## config.mk

```make
export PLATFORM = asap7
export DESIGN_NAME = instr_loader
export DESIGN_NICKNAME = d
export VERILOG_FILES = /design/src/rtl/instr_loader.sv
export SDC_FILE = /design/constraint.sdc
export NUM_CORES = 1
export LEC_CHECK = 0
export BUFFER_PORTS_ARGS = -buffer_cell BUFx2_ASAP7_75t_R
export CORE_MARGIN = 2
export CORE_UTILIZATION = 30
export CORNER = BC
export CTS_CLUSTER_DIAMETER = 30
export DETAILED_ROUTE_END_ITERATION = 10
export SLEW_MARGIN = 20
export SYNTH_ARGS = -nofsm -noshare
export SYNTH_HDL_FRONTEND = slang
export SYNTH_SLANG_ARGS = --single-unit
```

## constraint.sdc

```tcl
# times in ps, capacitances in fF
create_clock -name clk_i -period 480 [get_ports clk_i]
set_input_delay 24 -clock clk_i [delete_from_list [all_inputs] [get_ports clk_i]]
set_output_delay 24 -clock clk_i [all_outputs]
set_load 1 [all_outputs]
```

## src/rtl/instr_loader.sv

```systemverilog
// Boot-time byte-stream instruction loader: frames START/END markers, packs 4 bytes
// MSB-first into 32-bit imem writes, holds the CPU in reset until done. Option: INSTR_LOADER_RELOAD_EN.
module instr_loader #(
    parameter int        IMEM_DEPTH = 64,
    parameter int        ADDR_W     = 6,
    parameter logic [7:0] START_BYTE = 8'hFE,
    parameter logic [7:0] END_BYTE   = 8'hFF
) (
    input  logic              clk_i,
    input  logic              reset,
    input  logic [7:0]        instr_i,
    output logic              imem_we_o,
    output logic [ADDR_W-1:0] imem_addr_o,
    output logic [31:0]       imem_wdata_o,
    output logic              cpu_rst_o,
    output logic              load_done_o,
    output logic              full_o,
    output logic [ADDR_W:0]   word_count_o
);

    localparam logic [ADDR_W:0] LAST_WORD = (ADDR_W+1)'(IMEM_DEPTH - 1);
    localparam logic [ADDR_W:0] ONE       = (ADDR_W+1)'(1);

    typedef enum logic [1:0] {IDLE, LOAD, DONE} state_t;

    state_t      state;
    logic [1:0]  byte_idx;
    logic [23:0] data_buf;

    // The next write address is the low bits of the word count, so it can never wrap
    // past the last word: the write to IMEM_DEPTH-1 also leaves LOAD.
    always_ff @(posedge clk_i) begin
        if (reset) begin
            state        <= IDLE;
            byte_idx     <= '0;
            data_buf     <= '0;
            imem_we_o    <= 1'b0;
            imem_addr_o  <= '0;
            imem_wdata_o <= '0;
            cpu_rst_o    <= 1'b1;
            load_done_o  <= 1'b0;
            full_o       <= 1'b0;
            word_count_o <= '0;
        end else begin
            imem_we_o <= 1'b0;
            case (state)
                IDLE: begin
                    if (instr_i == START_BYTE) begin
                        state    <= LOAD;
                        byte_idx <= '0;
                    end
                end
                LOAD: begin
                    if (byte_idx == 2'd0 && instr_i == END_BYTE) begin
                        state       <= DONE;
                        cpu_rst_o   <= 1'b0;
                        load_done_o <= 1'b1;
                    end else begin
                        byte_idx <= byte_idx + 2'd1;
                        case (byte_idx)
                            2'd0: data_buf[23:16] <= instr_i;
                            2'd1: data_buf[15:8]  <= instr_i;
                            2'd2: data_buf[7:0]   <= instr_i;
                            default: begin
                                imem_we_o    <= 1'b1;
                                imem_addr_o  <= word_count_o[ADDR_W-1:0];
                                imem_wdata_o <= {data_buf, instr_i};
                                word_count_o <= word_count_o + ONE;
                                if (word_count_o == LAST_WORD) begin
                                    state  <= DONE;
                                    full_o <= 1'b1;
                                end
                            end
                        endcase
                    end
                end
                DONE: begin
`ifdef INSTR_LOADER_RELOAD_EN
                    if (instr_i == START_BYTE) begin
                        state        <= LOAD;
                        byte_idx     <= '0;
                        cpu_rst_o    <= 1'b1;
                        load_done_o  <= 1'b0;
                        full_o       <= 1'b0;
                        word_count_o <= '0;
                    end else begin
                        cpu_rst_o   <= 1'b0;
                        load_done_o <= 1'b1;
                    end
`else
                    cpu_rst_o   <= 1'b0;
                    load_done_o <= 1'b1;
`endif
                end
                default: state <= IDLE;
            endcase
        end
    end

endmodule

```

# ---- Word-level counts from Yosys, hierarchy flattened
# Cells that the tools add are included.
dict set report classes {
  add_sub_neg 2
  n_eq_ne 12
  mux 13
  n_bitwise 4
  n_reduce_logical 15
}
# op n
set op_table {}
lappend op_table {{8-bit equality test, second input constant} 2}
lappend op_table {{3-bit AND reduction} 5}
lappend op_table {{2-bit 2-to-1 mux} 6}
lappend op_table {{4-bit AND reduction} 2}
lappend op_table {{7-bit by 1-bit adder with 7-bit output, second input constant} 1}
lappend op_table {{7-bit by 6-bit equality test with 1-bit output, second input constant} 1}
lappend op_table {{2-bit != test, second input constant} 3}
lappend op_table {{3-bit != test, second input constant} 2}
lappend op_table {{2-bit case mux with 3 select lines} 1}
lappend op_table {{3-bit OR reduction} 2}
lappend op_table {{2-bit by 1-bit equality test with 1-bit output, second input constant} 2}
lappend op_table {{2-bit equality test, second input constant} 2}
lappend op_table {{2-bit zero test} 2}
lappend op_table {{1-bit inverter} 4}
lappend op_table {{1-bit case mux with 2 select lines} 2}
lappend op_table {{2-bit case mux with 2 select lines} 1}
lappend op_table {{2-bit nonzero test} 2}
lappend op_table {{1-bit 2-to-1 mux} 3}
lappend op_table {{2-bit by 1-bit adder with 2-bit output, second input constant} 1}
lappend op_table {{2-bit AND reduction} 1}
lappend op_table {{1-bit logical AND} 1}
dict set report word_totals {
  ff_bits 77
  inputBits 10
  output_inout_bits 49
  word_cells 58
}

# ---- Depth between registers and ports, before layout
# Gate-level depths: netlist of the first run.
dict set report depth {
  word_depth 5
  depth_mapped 7
  mapped_depth_nobuf 4
}

# ---- Worst setup path after synthesis of the first run
# OpenSTA, ideal clock, no wires.
dict set report synth_timing {
  path_kind {reg2reg}
  start {register byte_idx[0]}
  end {register word_count_o[1]}
  setup_ps 15.2
  arrival_ps 154.3
  t_required_ps 464.8
  slack_ps 310.5
  stages_incl_launch_ff 6
  n_path_buf 1
  synth_period_minus_slack_ps 169.5
  cell_sequence {DFFHQNx1 -> INVx1 -> AND4x2 -> BUFx12f -> AO21x1 -> AND3x2}
}
dict set report synth_between {
  elab_chain_len 4
  elab_cells_between_ends 8
  classes_between {2 x eq/ne; 2 x bitwise; 4 x reduce/logical}
}
# item line_no
set synth_lines {}
lappend synth_lines {{start, declared} 27} ;# logic [1:0] byte_idx;
lappend synth_lines {{start signal, assigned} 59} ;# byte_idx <= byte_idx + 2'd1;
lappend synth_lines {{2-bit equality test, or another cell as far along} 60} ;# case (byte_idx)
lappend synth_lines {{3-bit OR reduction (no source line) or 1-bit logical AND (tied branches)} -}
lappend synth_lines {{1-bit inverter (no source line)} -}
lappend synth_lines {{3-bit AND reduction (no source line) *} -}
lappend synth_lines {{end signal, assigned} 68} ;# word_count_o <= word_count_o + ONE;
lappend synth_lines {{end, declared} 18} ;# output logic [ADDR_W:0] word_count_o
# Mark *: on every way between the ends. The rest lies on a longest branch, timed or not.
# A chain may end at the register's enable or synchronous reset.

# ---- Worst setup path after layout of the first run
dict set report layout_timing {
  start {register state[0]}
  end {register word_count_o[1]}
}
dict set report layout_between {
  elab_chain_len 2
}
# item line_no
set layout_lines {}
lappend layout_lines {{start, declared} 26} ;# state_t state;
lappend layout_lines {{start signal, assigned} 34} ;# state <= IDLE;
lappend layout_lines {{start signal, assigned} 49} ;# state <= LOAD;
lappend layout_lines {{start signal, assigned} 55} ;# state <= DONE;
lappend layout_lines {{2-bit by 1-bit equality test with 1-bit output} 46} ;# case (state)
lappend layout_lines {{3-bit AND reduction (no source line)} -}
# No other way between the ends.

==> results of run 1 <==
[path summary, 6_finish.rpt]
check / depth (start not counted) / startpoint / to / slack [ps]
worst max register to register: 4 / state[0] / word_count_o[1] / 230
worst min-delay path: 2 / instr_i[1] / data_buf[9] / 3
worst min register to register: 1 / load_done_o / load_done_o / 36
worst max-delay path: 4 / state[0] / word_count_o[1] / 230
[final cells by class]
cell class	count	area, sq um
inverters	63	2.86
repair buffers	67	4.90
well taps	90	2.62
clock buffers	13	1.57
flip-flops and latches	77	22.5
fillers	723	97.8
multi-input cells	177	18.4
clock inverters	3	0.306
[what timing repair did]
action                                 4_1_cts  5_1_grt
resized for setup                            0        0
endpoints found under the hold margin       12        2
hold buffers                                 6        2
setup buffers                                0        0
[cell usage after synthesis (all sizes together)]
| cell type | count | area (sq um) |
|---|---|---|
| AND2 | 3 | 0.262 |
| AND3 | 7 | 0.656 |
| AND4 | 6 | 0.671 |
| AO21 | 11 | 0.962 |
| AO32 | 1 | 0.117 |
| AOI21 | 3 | 0.350 |
| BUF | 24 | 3.21 |
| DFFHQN | 77 | 22.5 |
| INV | 63 | 2.86 |
| NAND2 | 59 | 5.22 |
| NAND3 | 1 | 0.160 |
| NOR2 | 2 | 0.175 |
| OA21 | 2 | 0.204 |
| OA211 | 65 | 7.58 |
| OA31 | 1 | 0.219 |
| OAI21 | 3 | 0.350 |
| OR2 | 1 | 0.0875 |
| OR3 | 2 | 0.175 |
| OR4 | 6 | 0.612 |
| OR5 | 2 | 0.233 |
| XNOR2 | 2 | 0.335 |
[logic make-up after synthesis]
group / share of synthesized area
AOI/OAI and AO/OA: 0.209
xor gates and xnor gates: 0.00715
buffers and inverters: 0.129
DFF: 0.479
and+or+nand+nor: 0.176
[flip-flops by register name (all words and copies together) (netlist names)]
register	cells
imem_addr_o	6
state	2
word_count_o	7
full_o	1
imem_wdata_o	32
data_buf	24
cpu_rst_o	1
load_done_o	1
byte_idx	2
imem_we_o	1
[per-stage QoR]
stage	setup WS [ps]	hold slack, ps	power, W
6_report	230	2.91	0.000425
5_1_grt	220	0.0660	0.000435
2_1_floorplan	310	35.1	0.000256
4_1_cts	239	0.352	0.000428
3_5_place_dp	238	36.3	0.000259
3_3_place_gp	240	36.1	0.000259
[routing by layer]
metal  share of wire  vias up
M2              0.40     1569
M5             0.058        0
M6                 0        0
M1                 -     1239
M7                 0        -
M3              0.44      159
M4             0.097       57
[report_power, final]
part / leakage [nW] / switching, W / total (W) / internal, W
combinational: 21.1 / 0.00000679 / 0.0000102 / 0.00000335
sequential: 12.7 / 0.000000152 / 0.000241 / 0.000241
clock: 1.52 / 0.0000884 / 0.000174 / 0.0000854
[worst register-to-register path, delay by kind of cell (launching register included)]
kind / cells / stage delay, ps
AOI/OAI and AO/OA: 1 / 45
buffers and inverters: 1 / 16
DFF: 1 / 65
and+or+nand+nor: 2 / 116
==> impl_metrics.csv, run 1 <==
group,metric,value,unit
run_status,run_status,"finished clean",
grt,grt_pass1_vias,2799,
logic_synthesis,ys_types,30,
finish,final_cell_mix,"DFFHQNx1 (77), BUFx2 (67), OA211x2 (65), INVx1 (61), NAND2x1 (58)",
detailed_routing,wl_m2,360,microns
clock_tree,root_buffer,"BUFx4",
grt,gr-usage-m4,0.0183,
logic_synthesis,yosys_warnings,1,
floorplanning,io_pins,59,
timing,final-setup-viol-count,0,
timing,worst_slew_pin_slew,190,ps
timing,clock.fmax,4.00,GHz
placed_design,dpl.cell_count,466,
job,drv_cap,0,
worst_setup_path,cp.required,519,ps
grt,grt_use_m3,0.0762,
finish,syn_to_final_growth,13.2,%
worst_setup_path,crit_family,"simple AND/OR/NAND/NOR gates",
grt,grt_max_degree,59,
clock_tree,cts_max_level,3,
timing,final-max-slew-violation-count,0,
detailed_routing,drc,0,
power_and_ir_drop,p_leak,35.3,nW
floorplanning,dieArea,272,sq um
finish,drive_above_1_share,0.415,
logic_synthesis,synthesis.area,46.9,sq um
finish,fin_nets,405,
detailed_routing,ant_nets,0,
timing,grt_setup_unrepaired,"no",
clock_tree,clkTransAtPathRegs,18,ps
grt,grt_most_used_layer,"M2",
worst_setup_path,cp_max_fo,58,
power_and_ir_drop,power_density,8000,nW/um^2
worst_setup_path,crit_type,"reg -> reg",
logic_synthesis,ys_seq_area_frac,0.479,
detailed_routing,m3_length,399,microns
clock_tree,cts_buffers,9,
floorplanning,die_w,16.5,microns
worst_setup_path,critPathMaxStageDelay,95,ps
floorplanning,start_util,0.311,
placed_design,gp_congestion,0.548,
detailed_routing,dr_wl_m4,87,microns
detailed_routing,vias_per_cell,6.17,
clock_tree,cts_sinks,77,
grt,use_m2,0.0915,
finish,final_area,53.1,sq um
detailed_routing,wire_per_inst,1.83,microns
finish,diodes,0,
detailed_routing,first_iter_violations,76,
timing,finalHoldViolCount,0,
worst_setup_path,crit_chain,"INVx6, AND4x2, AO21x1, AND3x2",
clock_tree,clk_latency,47,ps
timing,period_minus_slack,250,ps
finish,mostFrequentLayoutCell,"DFFHQNx1",
worst_setup_path,crit_buf_inv,1,
logic_synthesis,syn_avg_cell_area,0.138,sq um
worst_setup_path,crit_arrival,289,ps
clock_tree,tritoncts,"built",
worst_setup_path,crit_path_end_kind,"flop",
placed_design,post_dp_cell_area,50.6,sq um
timing,slew_headroom,0.406,
detailed_routing,vias,3024,
finish,final_util,0.352,
finish,layout.cells.non_filler,490,
clock_tree,cts_buffer_depth,2,
timing,period_share,0.521,
placed_design,dp_hpwl,640,microns
floorplanning,rows,45,
power_and_ir_drop,irDropWorstVdd,0.00199,V
detailed_routing,wl,899,microns
grt,gr-total-overflow,0,
logic_synthesis,synthesis.nets,351,
detailed_routing,drt_pre_antenna_iters,4,
placed_design,portBuffers,58,
logic_synthesis,synth.ff_latch_count,77,
logic_synthesis,synth_cells,341,
grt,grt_pass1_wl,1.44,mm
timing,setup_tns,0,ps
worst_setup_path,start_kind,"flop",
floorplanning,dieHeight,16.5,microns
timing,skew,2.45,ps
hold_path,hold_class,"in -> reg",
grt,grt.total_usage,0.0420,
floorplanning,core,151,sq um
worst_setup_path,critPathSlowestCell,"AND4x2",
(Power assumes the default switching activity.)
==> run 2: changes to the inputs <==
--- a/config.mk
+++ b/config.mk
@@ -5,6 +5,7 @@
 export SDC_FILE = /design/constraint.sdc
 export NUM_CORES = 1
 export LEC_CHECK = 0
+export ABC_AREA = 1
 export BUFFER_PORTS_ARGS = -buffer_cell BUFx2_ASAP7_75t_R
 export CORE_MARGIN = 2
 export CORE_UTILIZATION = 30
==> constraint.sdc (replaced) <==
# times in ps, capacitances in fF
create_clock -name clk_i -period 248 [get_ports clk_i]
set_input_delay 12.4 -clock clk_i [delete_from_list [all_inputs] [get_ports clk_i]]
set_output_delay 12.4 -clock clk_i [all_outputs]
set_load 1 [all_outputs]
==> impl_metrics.csv, run 2 <==
group,metric,value,unit
grt,gr-total-overflow,0,
finish,final_cell_mix,"DFFHQNx1 (77), BUFx2 (73), INVx1 (68), AOI21x1 (43), OA21x2 (43)",
detailed_routing,ant_nets,0,
detailed_routing,drc,0,
logic_synthesis,ys_types,22,
timing,skew,2.99,ps
floorplanning,io_pins,59,
timing,final-max-slew-violation-count,0,
power_and_ir_drop,irDropWorstVdd,0.00311,V
hold_path,hold_class,"in -> reg",
floorplanning,dieHeight,16.7,microns
timing,slew_headroom,0.665,
detailed_routing,vias,3182,
detailed_routing,first_iter_violations,136,
floorplanning,dieArea,279,sq um
timing,worst_slew_pin_slew,107,ps
timing,grt_setup_unrepaired,"no",
finish,largest_register_ff_count,32,
power_and_ir_drop,power,0.000869,W
logic_synthesis,synthFlopType,"DFFHQNx1",
detailed_routing,wire_per_inst,1.87,microns
clock_tree,clkTransAtPathRegs,18,ps
floorplanning,rows,46,
worst_setup_path,rr_worst_depth,6,
logic_synthesis,synth.ff_latch_count,77,
floorplanning,start_util,0.309,
logic_synthesis,synth_cells,368,
power_and_ir_drop,p_leak,34.9,nW
clock_tree,cts_max_level,3,
worst_setup_path,start_kind,"flop",
clock_tree,clk_latency,47,ps
job,drv_cap,0,
finish,mostFrequentLayoutCell,"DFFHQNx1",
clock_tree,cts_buffers,9,
worst_setup_path,crit_arrival,238,ps
logic_synthesis,synthesis.area,48.5,sq um
logic_synthesis,synth.top_cell.area_share,0.463,
worst_setup_path,crit_type,"reg -> reg",
hold_path,hold_path_depth,4,
grt,grt_max_degree,41,
grt,grt_pass1_wl,1.61,mm
logic_synthesis,yosysTopAreaCell,"DFFHQNx1",
logic_synthesis,yosys-top-cells-count,"DFFHQNx1 (77), INVx1 (68), AOI21x1 (43), OA21x2 (43), AO21x1 (30)",
timing,final-setup-viol-count,0,
power_and_ir_drop,power_density,15100,nW/um^2
clock_tree,tritoncts,"built",
worst_setup_path,crit_path_end_kind,"flop",
timing,clock.fmax,5.05,GHz
run_status,run_status,"finished clean",
finish,syn_to_final_growth,18.5,%
logic_synthesis,yosys_warnings,1,
timing,period_share,0.798,
worst_setup_path,cp_max_fo,19,
finish,nFillCells,774,
clock_tree,cts_buffer_depth,2,
timing,whs,3.05,ps
finish,final_util,0.366,
timing,period_minus_slack,198,ps
worst_setup_path,critPathLaunch,"state[1]",
finish,fin_nets,450,
finish,diodes,0,
timing,setup_tns,0,ps
logic_synthesis,syn_avg_cell_area,0.132,sq um
detailed_routing,wl,1.00,mm
placed_design,gp_congestion,0.547,
logic_synthesis,synth_area_leaders,"DFFHQNx1 (46%), AOI21x1 (10%), OA21x2 (9.1%)",
timing,setup_ws,50.1,ps
detailed_routing,vias_per_cell,5.93,
floorplanning,core,157,sq um
clock_tree,cts_sinks,77,
worst_setup_path,cp.required,288,ps
grt,grt.total_usage,0.0452,
timing,finalHoldViolCount,0,
finish,top_register,"imem_wdata_o",
worst_setup_path,timing.rr.start,"state[1]",
logic_synthesis,synthesis.nets,378,
logic_synthesis,async_flop_share,0,
clock_tree,post_cts_resized,0,
placed_design,pre_cts_slack,49.4,ps
placed_design,portBuffers,58,
finish,largest_registers,"imem_wdata_o x32, data_buf x24, word_count_o x7",
placed_design,dp_hpwl,742,microns
clock_tree,root_buffer,"BUFx4",
grt,grt_pass1_vias,3053,
logic_synthesis,synthMostInstantiatedCell,"DFFHQNx1",
hold_path,hp-start,"instr_i[5]",
detailed_routing,drt_pre_antenna_iters,4,
floorplanning,die_w,16.7,microns
logic_synthesis,ys_seq_area_frac,0.463,
finish,drive_above_1_share,0.360,
## run 2: power by group
group | internal [W] | switching (W) | leakage (nW)
clock network | 0.000190 | 0.000165 | 1.63
registers | 0.000466 | 0.000000379 | 12.7
logic | 0.0000192 | 0.0000277 | 20.6
## run 2: logic make-up (layout without fill, tap and decap cells)
| kind of cell | count (synthesis) | in the layout | share of synthesized area |
|---|---|---|---|
| DFF | 77 | 77 | 0.463 |
| buffers and inverters | 90 | 167 | 0.0995 |
| AOI/OAI and AO/OA | 136 | 136 | 0.299 |
| and+or+nand+nor | 65 | 65 | 0.139 |
## run 2: critical path: stages (launching register included)
cell and delay [ps]:
DFFHQNx1 53, INVx3 11, NOR2x2 18, NAND2x2 33, BUFx3 31, OA21x2 23
OA21x2 15
## run 2: metal layers
metal  part of all wire  GRT usage  wire length, microns  vias up
M6                    0          0                     0        0
M1                    -          -                     -     1315
M2                 0.43     0.0993                   434     1687
M3                 0.47     0.0848                   470      134
M5                0.036     0.0174                    36        0
M7                    0          0                     0        -
M4                0.063     0.0191                    63       46
## run 2: worst paths after layout
| kind | to | slack [ps] |
|---|---|---|
| max | imem_wdata_o[4] | 50 |
| min | data_buf[13] | 3 |
| max reg2reg | imem_wdata_o[4] | 50 |
| min reg2reg | imem_wdata_o[26] | 35 |
## run 2: what timing repair did
action	4_1_cts	5_1_grt
hold buffers	15	0
hold endpoints to repair	26	0
setup buffers	0	0
## run 2: stage by stage
step	instances	instance area, sq um
2_1_floorplan	368	48.5
3_3_place_gp	506	54.4
3_5_place_dp	506	54.4
4_1_cts	537	57.5
5_1_grt	537	57.5
6_report	537	57.5
## run 2: area by class of cell
type	instances	area, sq um	area share
clock buffer	15	1.94	0.0337
clock inverter	1	0.0729	0.00127
inverter	71	3.18	0.0553
multi-input combinational	201	21.2	0.369
sequential	77	22.5	0.391
tap	92	2.68	0.0467
timing repair buffer	80	5.93	0.103
==> run 3: changes to the inputs <==
==> constraint.sdc (replaced) <==
# times in ps, capacitances in fF
create_clock -name clk_i -period 170 [get_ports clk_i]
set_input_delay 8.5 -clock clk_i [delete_from_list [all_inputs] [get_ports clk_i]]
set_output_delay 8.5 -clock clk_i [all_outputs]
set_load 1 [all_outputs]
==> impl_metrics.csv, run 3 (synthesis results as in run 2) <==
group,metric,value,unit
run_status,run_status,"finished clean",
clock_tree,cts_buffers,9,
timing,setup_tns,0,ps
detailed_routing,m3_length,451,microns
power_and_ir_drop,p_leak,37.6,nW
timing,clock.fmax,6.14,GHz
worst_setup_path,critPathSlowestCell,"DFFHQNx1",
clock_tree,clkTransAtPathRegs,18,ps
worst_setup_path,cp.required,208,ps
timing,final-setup-viol-count,0,
timing,worst_slew_pin_slew,83.8,ps
grt,grt_pass1_vias,3079,
grt,grt_pass1_wl,1.59,mm
placed_design,portBuffers,58,
hold_path,hold_class,"in -> reg",
clock_tree,post_cts_resized,0,
finish,drive_above_1_share,0.380,
worst_setup_path,start_kind,"flop",
hold_path,hold_path_depth,4,
floorplanning,io_pins,59,
timing,finalHoldViolCount,0,
hold_path,hp-start,"instr_i[3]",
clock_tree,cts_max_level,3,
detailed_routing,dr_wl_m4,79,microns
worst_setup_path,r2r_setup_slack,7,ps
finish,top_register,"imem_wdata_o",
power_and_ir_drop,switching_share,0.227,
worst_setup_path,crit_arrival,201,ps
floorplanning,dieArea,279,sq um
detailed_routing,wire_per_inst,1.79,microns
detailed_routing,drc,0,
worst_setup_path,cp_max_fo,12,
grt,grt.total_usage,0.0444,
finish,fin_nets,465,
power_and_ir_drop,clkPwrFrac,0.426,
detailed_routing,wl,987,microns
finish,syn_to_final_growth,22.1,%
power_and_ir_drop,power_density,22100,nW/um^2
detailed_routing,ant_nets,0,
worst_setup_path,reg2reg_to,"imem_wdata_o[15]",
power_and_ir_drop,switching_power,0.000297,W
clock_tree,cts_buffer_depth,2,
power_and_ir_drop,power_frac_comb,0.055,
floorplanning,rows,46,
grt,gr-total-overflow,0,
timing,grt_setup_unrepaired,"no",
placed_design,gp_congestion,0.555,
clock_tree,post-cts-setup-buffers,0,
worst_setup_path,crit_chain,"INVx3, NOR2x2, NAND2x2, INVx3, BUFx3, AOI21x1",
finish,largest_registers,"imem_wdata_o x32, data_buf x24, word_count_o x7",
finish,mostFrequentLayoutCell,"DFFHQNx1",
detailed_routing,vias_per_cell,5.93,
detailed_routing,first_iter_violations,97,
finish,largest_register_ff_count,32,
timing,slew_headroom,0.738,
power_and_ir_drop,irDropWorstVdd,0.00762,V
placed_design,dp_hpwl,745,microns
floorplanning,dieHeight,16.7,microns
floorplanning,die_w,16.7,microns
floorplanning,start_util,0.309,
worst_setup_path,critPathMaxStageDelay,45,ps
clock_tree,root_buffer,"BUFx4",
worst_setup_path,crit_type,"reg -> reg",
clock_tree,cts.hold.buffers_added,17,
timing,period_share,0.958,
finish,final_cell_mix,"DFFHQNx1 (77), BUFx2 (76), INVx1 (68), AOI21x1 (43), OA21x2 (43)",
power_and_ir_drop,p_seq_frac,0.520,
hold_path,whs_endpoint,"imem_wdata_o[3]",
clock_tree,clk_latency,47,ps
clock_tree,tritoncts,"built",
detailed_routing,wl_m2,422,microns
detailed_routing,vias,3276,
timing,final-max-slew-violation-count,0,
finish,final_util,0.377,
timing,period_minus_slack,163,ps
worst_setup_path,critPathMostFrequentCell,"INVx3",
power_and_ir_drop,internal_power,0.00101,W
worst_setup_path,timing.rr.start,"state[1]",
worst_setup_path,rr_worst_depth,6,
job,drv_cap,0,
grt,grt_max_degree,41,
detailed_routing,drt_pre_antenna_iters,4,
floorplanning,core,157,sq um
worst_setup_path,crit_path_end_kind,"flop",
timing,skew,2.63,ps
clock_tree,cts_sinks,77,
finish,diodes,0,
## run 3: worst max path at each step
stage               slack (ps)                to  cells past startpoint         from
CTS                          9  imem_wdata_o[28]                      6     state[1]
finish                       7  imem_wdata_o[15]                      6     state[1]
floorplan                    1      data_buf[13]                      7     state[1]
detailed placement           9  imem_wdata_o[28]                      5  byte_idx[0]
global placement            10       data_buf[8]                      5  byte_idx[0]
global route                 2  imem_wdata_o[15]                      6     state[1]
## run 3: layout make-up
type                       instances  area, sq um
multi-input combinational        201         21.2
fill                             759         97.8
tap                               92         2.68
sequential                        77         22.5
timing repair buffer              95         7.51
clock inverter                     3        0.262
clock buffer                      13         1.90
inverter                          71         3.18
## run 3: routing by layer
layer / global-route usage / up-vias / part of all wire
M1: - / 1345 / -
M2: 0.0968 / 1744 / 0.43
M3: 0.0815 / 141 / 0.46
M4: 0.0227 / 46 / 0.080
M5: 0.0167 / 0 / 0.033
M6: 0 / 0 / 0
M7: 0 / - / 0
## run 3: through the flow
step	cell area (sq um)	power (W)	cells	setup slack (ps)	hold slack (ps)
2_1_floorplan	48.5	0.000754	368	1.32	11.2
3_3_place_gp	55.8	0.000769	519	10.2	32.4
3_5_place_dp	55.8	0.000769	519	9.05	32.6
4_1_cts	59.2	0.00132	552	9.07	0.255
5_1_grt	59.2	0.00134	552	1.68	0.425
6_report	59.2	0.00131	552	7.14	2.42
## run 3: power by group through the flow
stage	sequential (W)	clock, W	combinational, W
5_1_grt	0.000679	0.000584	0.0000750
4_1_cts	0.000680	0.000564	0.0000716
3_5_place_dp	0.000707	0	0.0000626
3_3_place_gp	0.000707	0	0.0000625
6_report	0.000680	0.000557	0.0000716
2_1_floorplan	0.000707	0	0.0000471
## run 3: critical path: cells and delay by family (launching register included)
family | cells | cell delay, ps
DFF | 1 | 45
AOI/OAI and AO/OA | 1 | 14
buffers and inverters | 3 | 51
and+or+nand+nor | 2 | 36
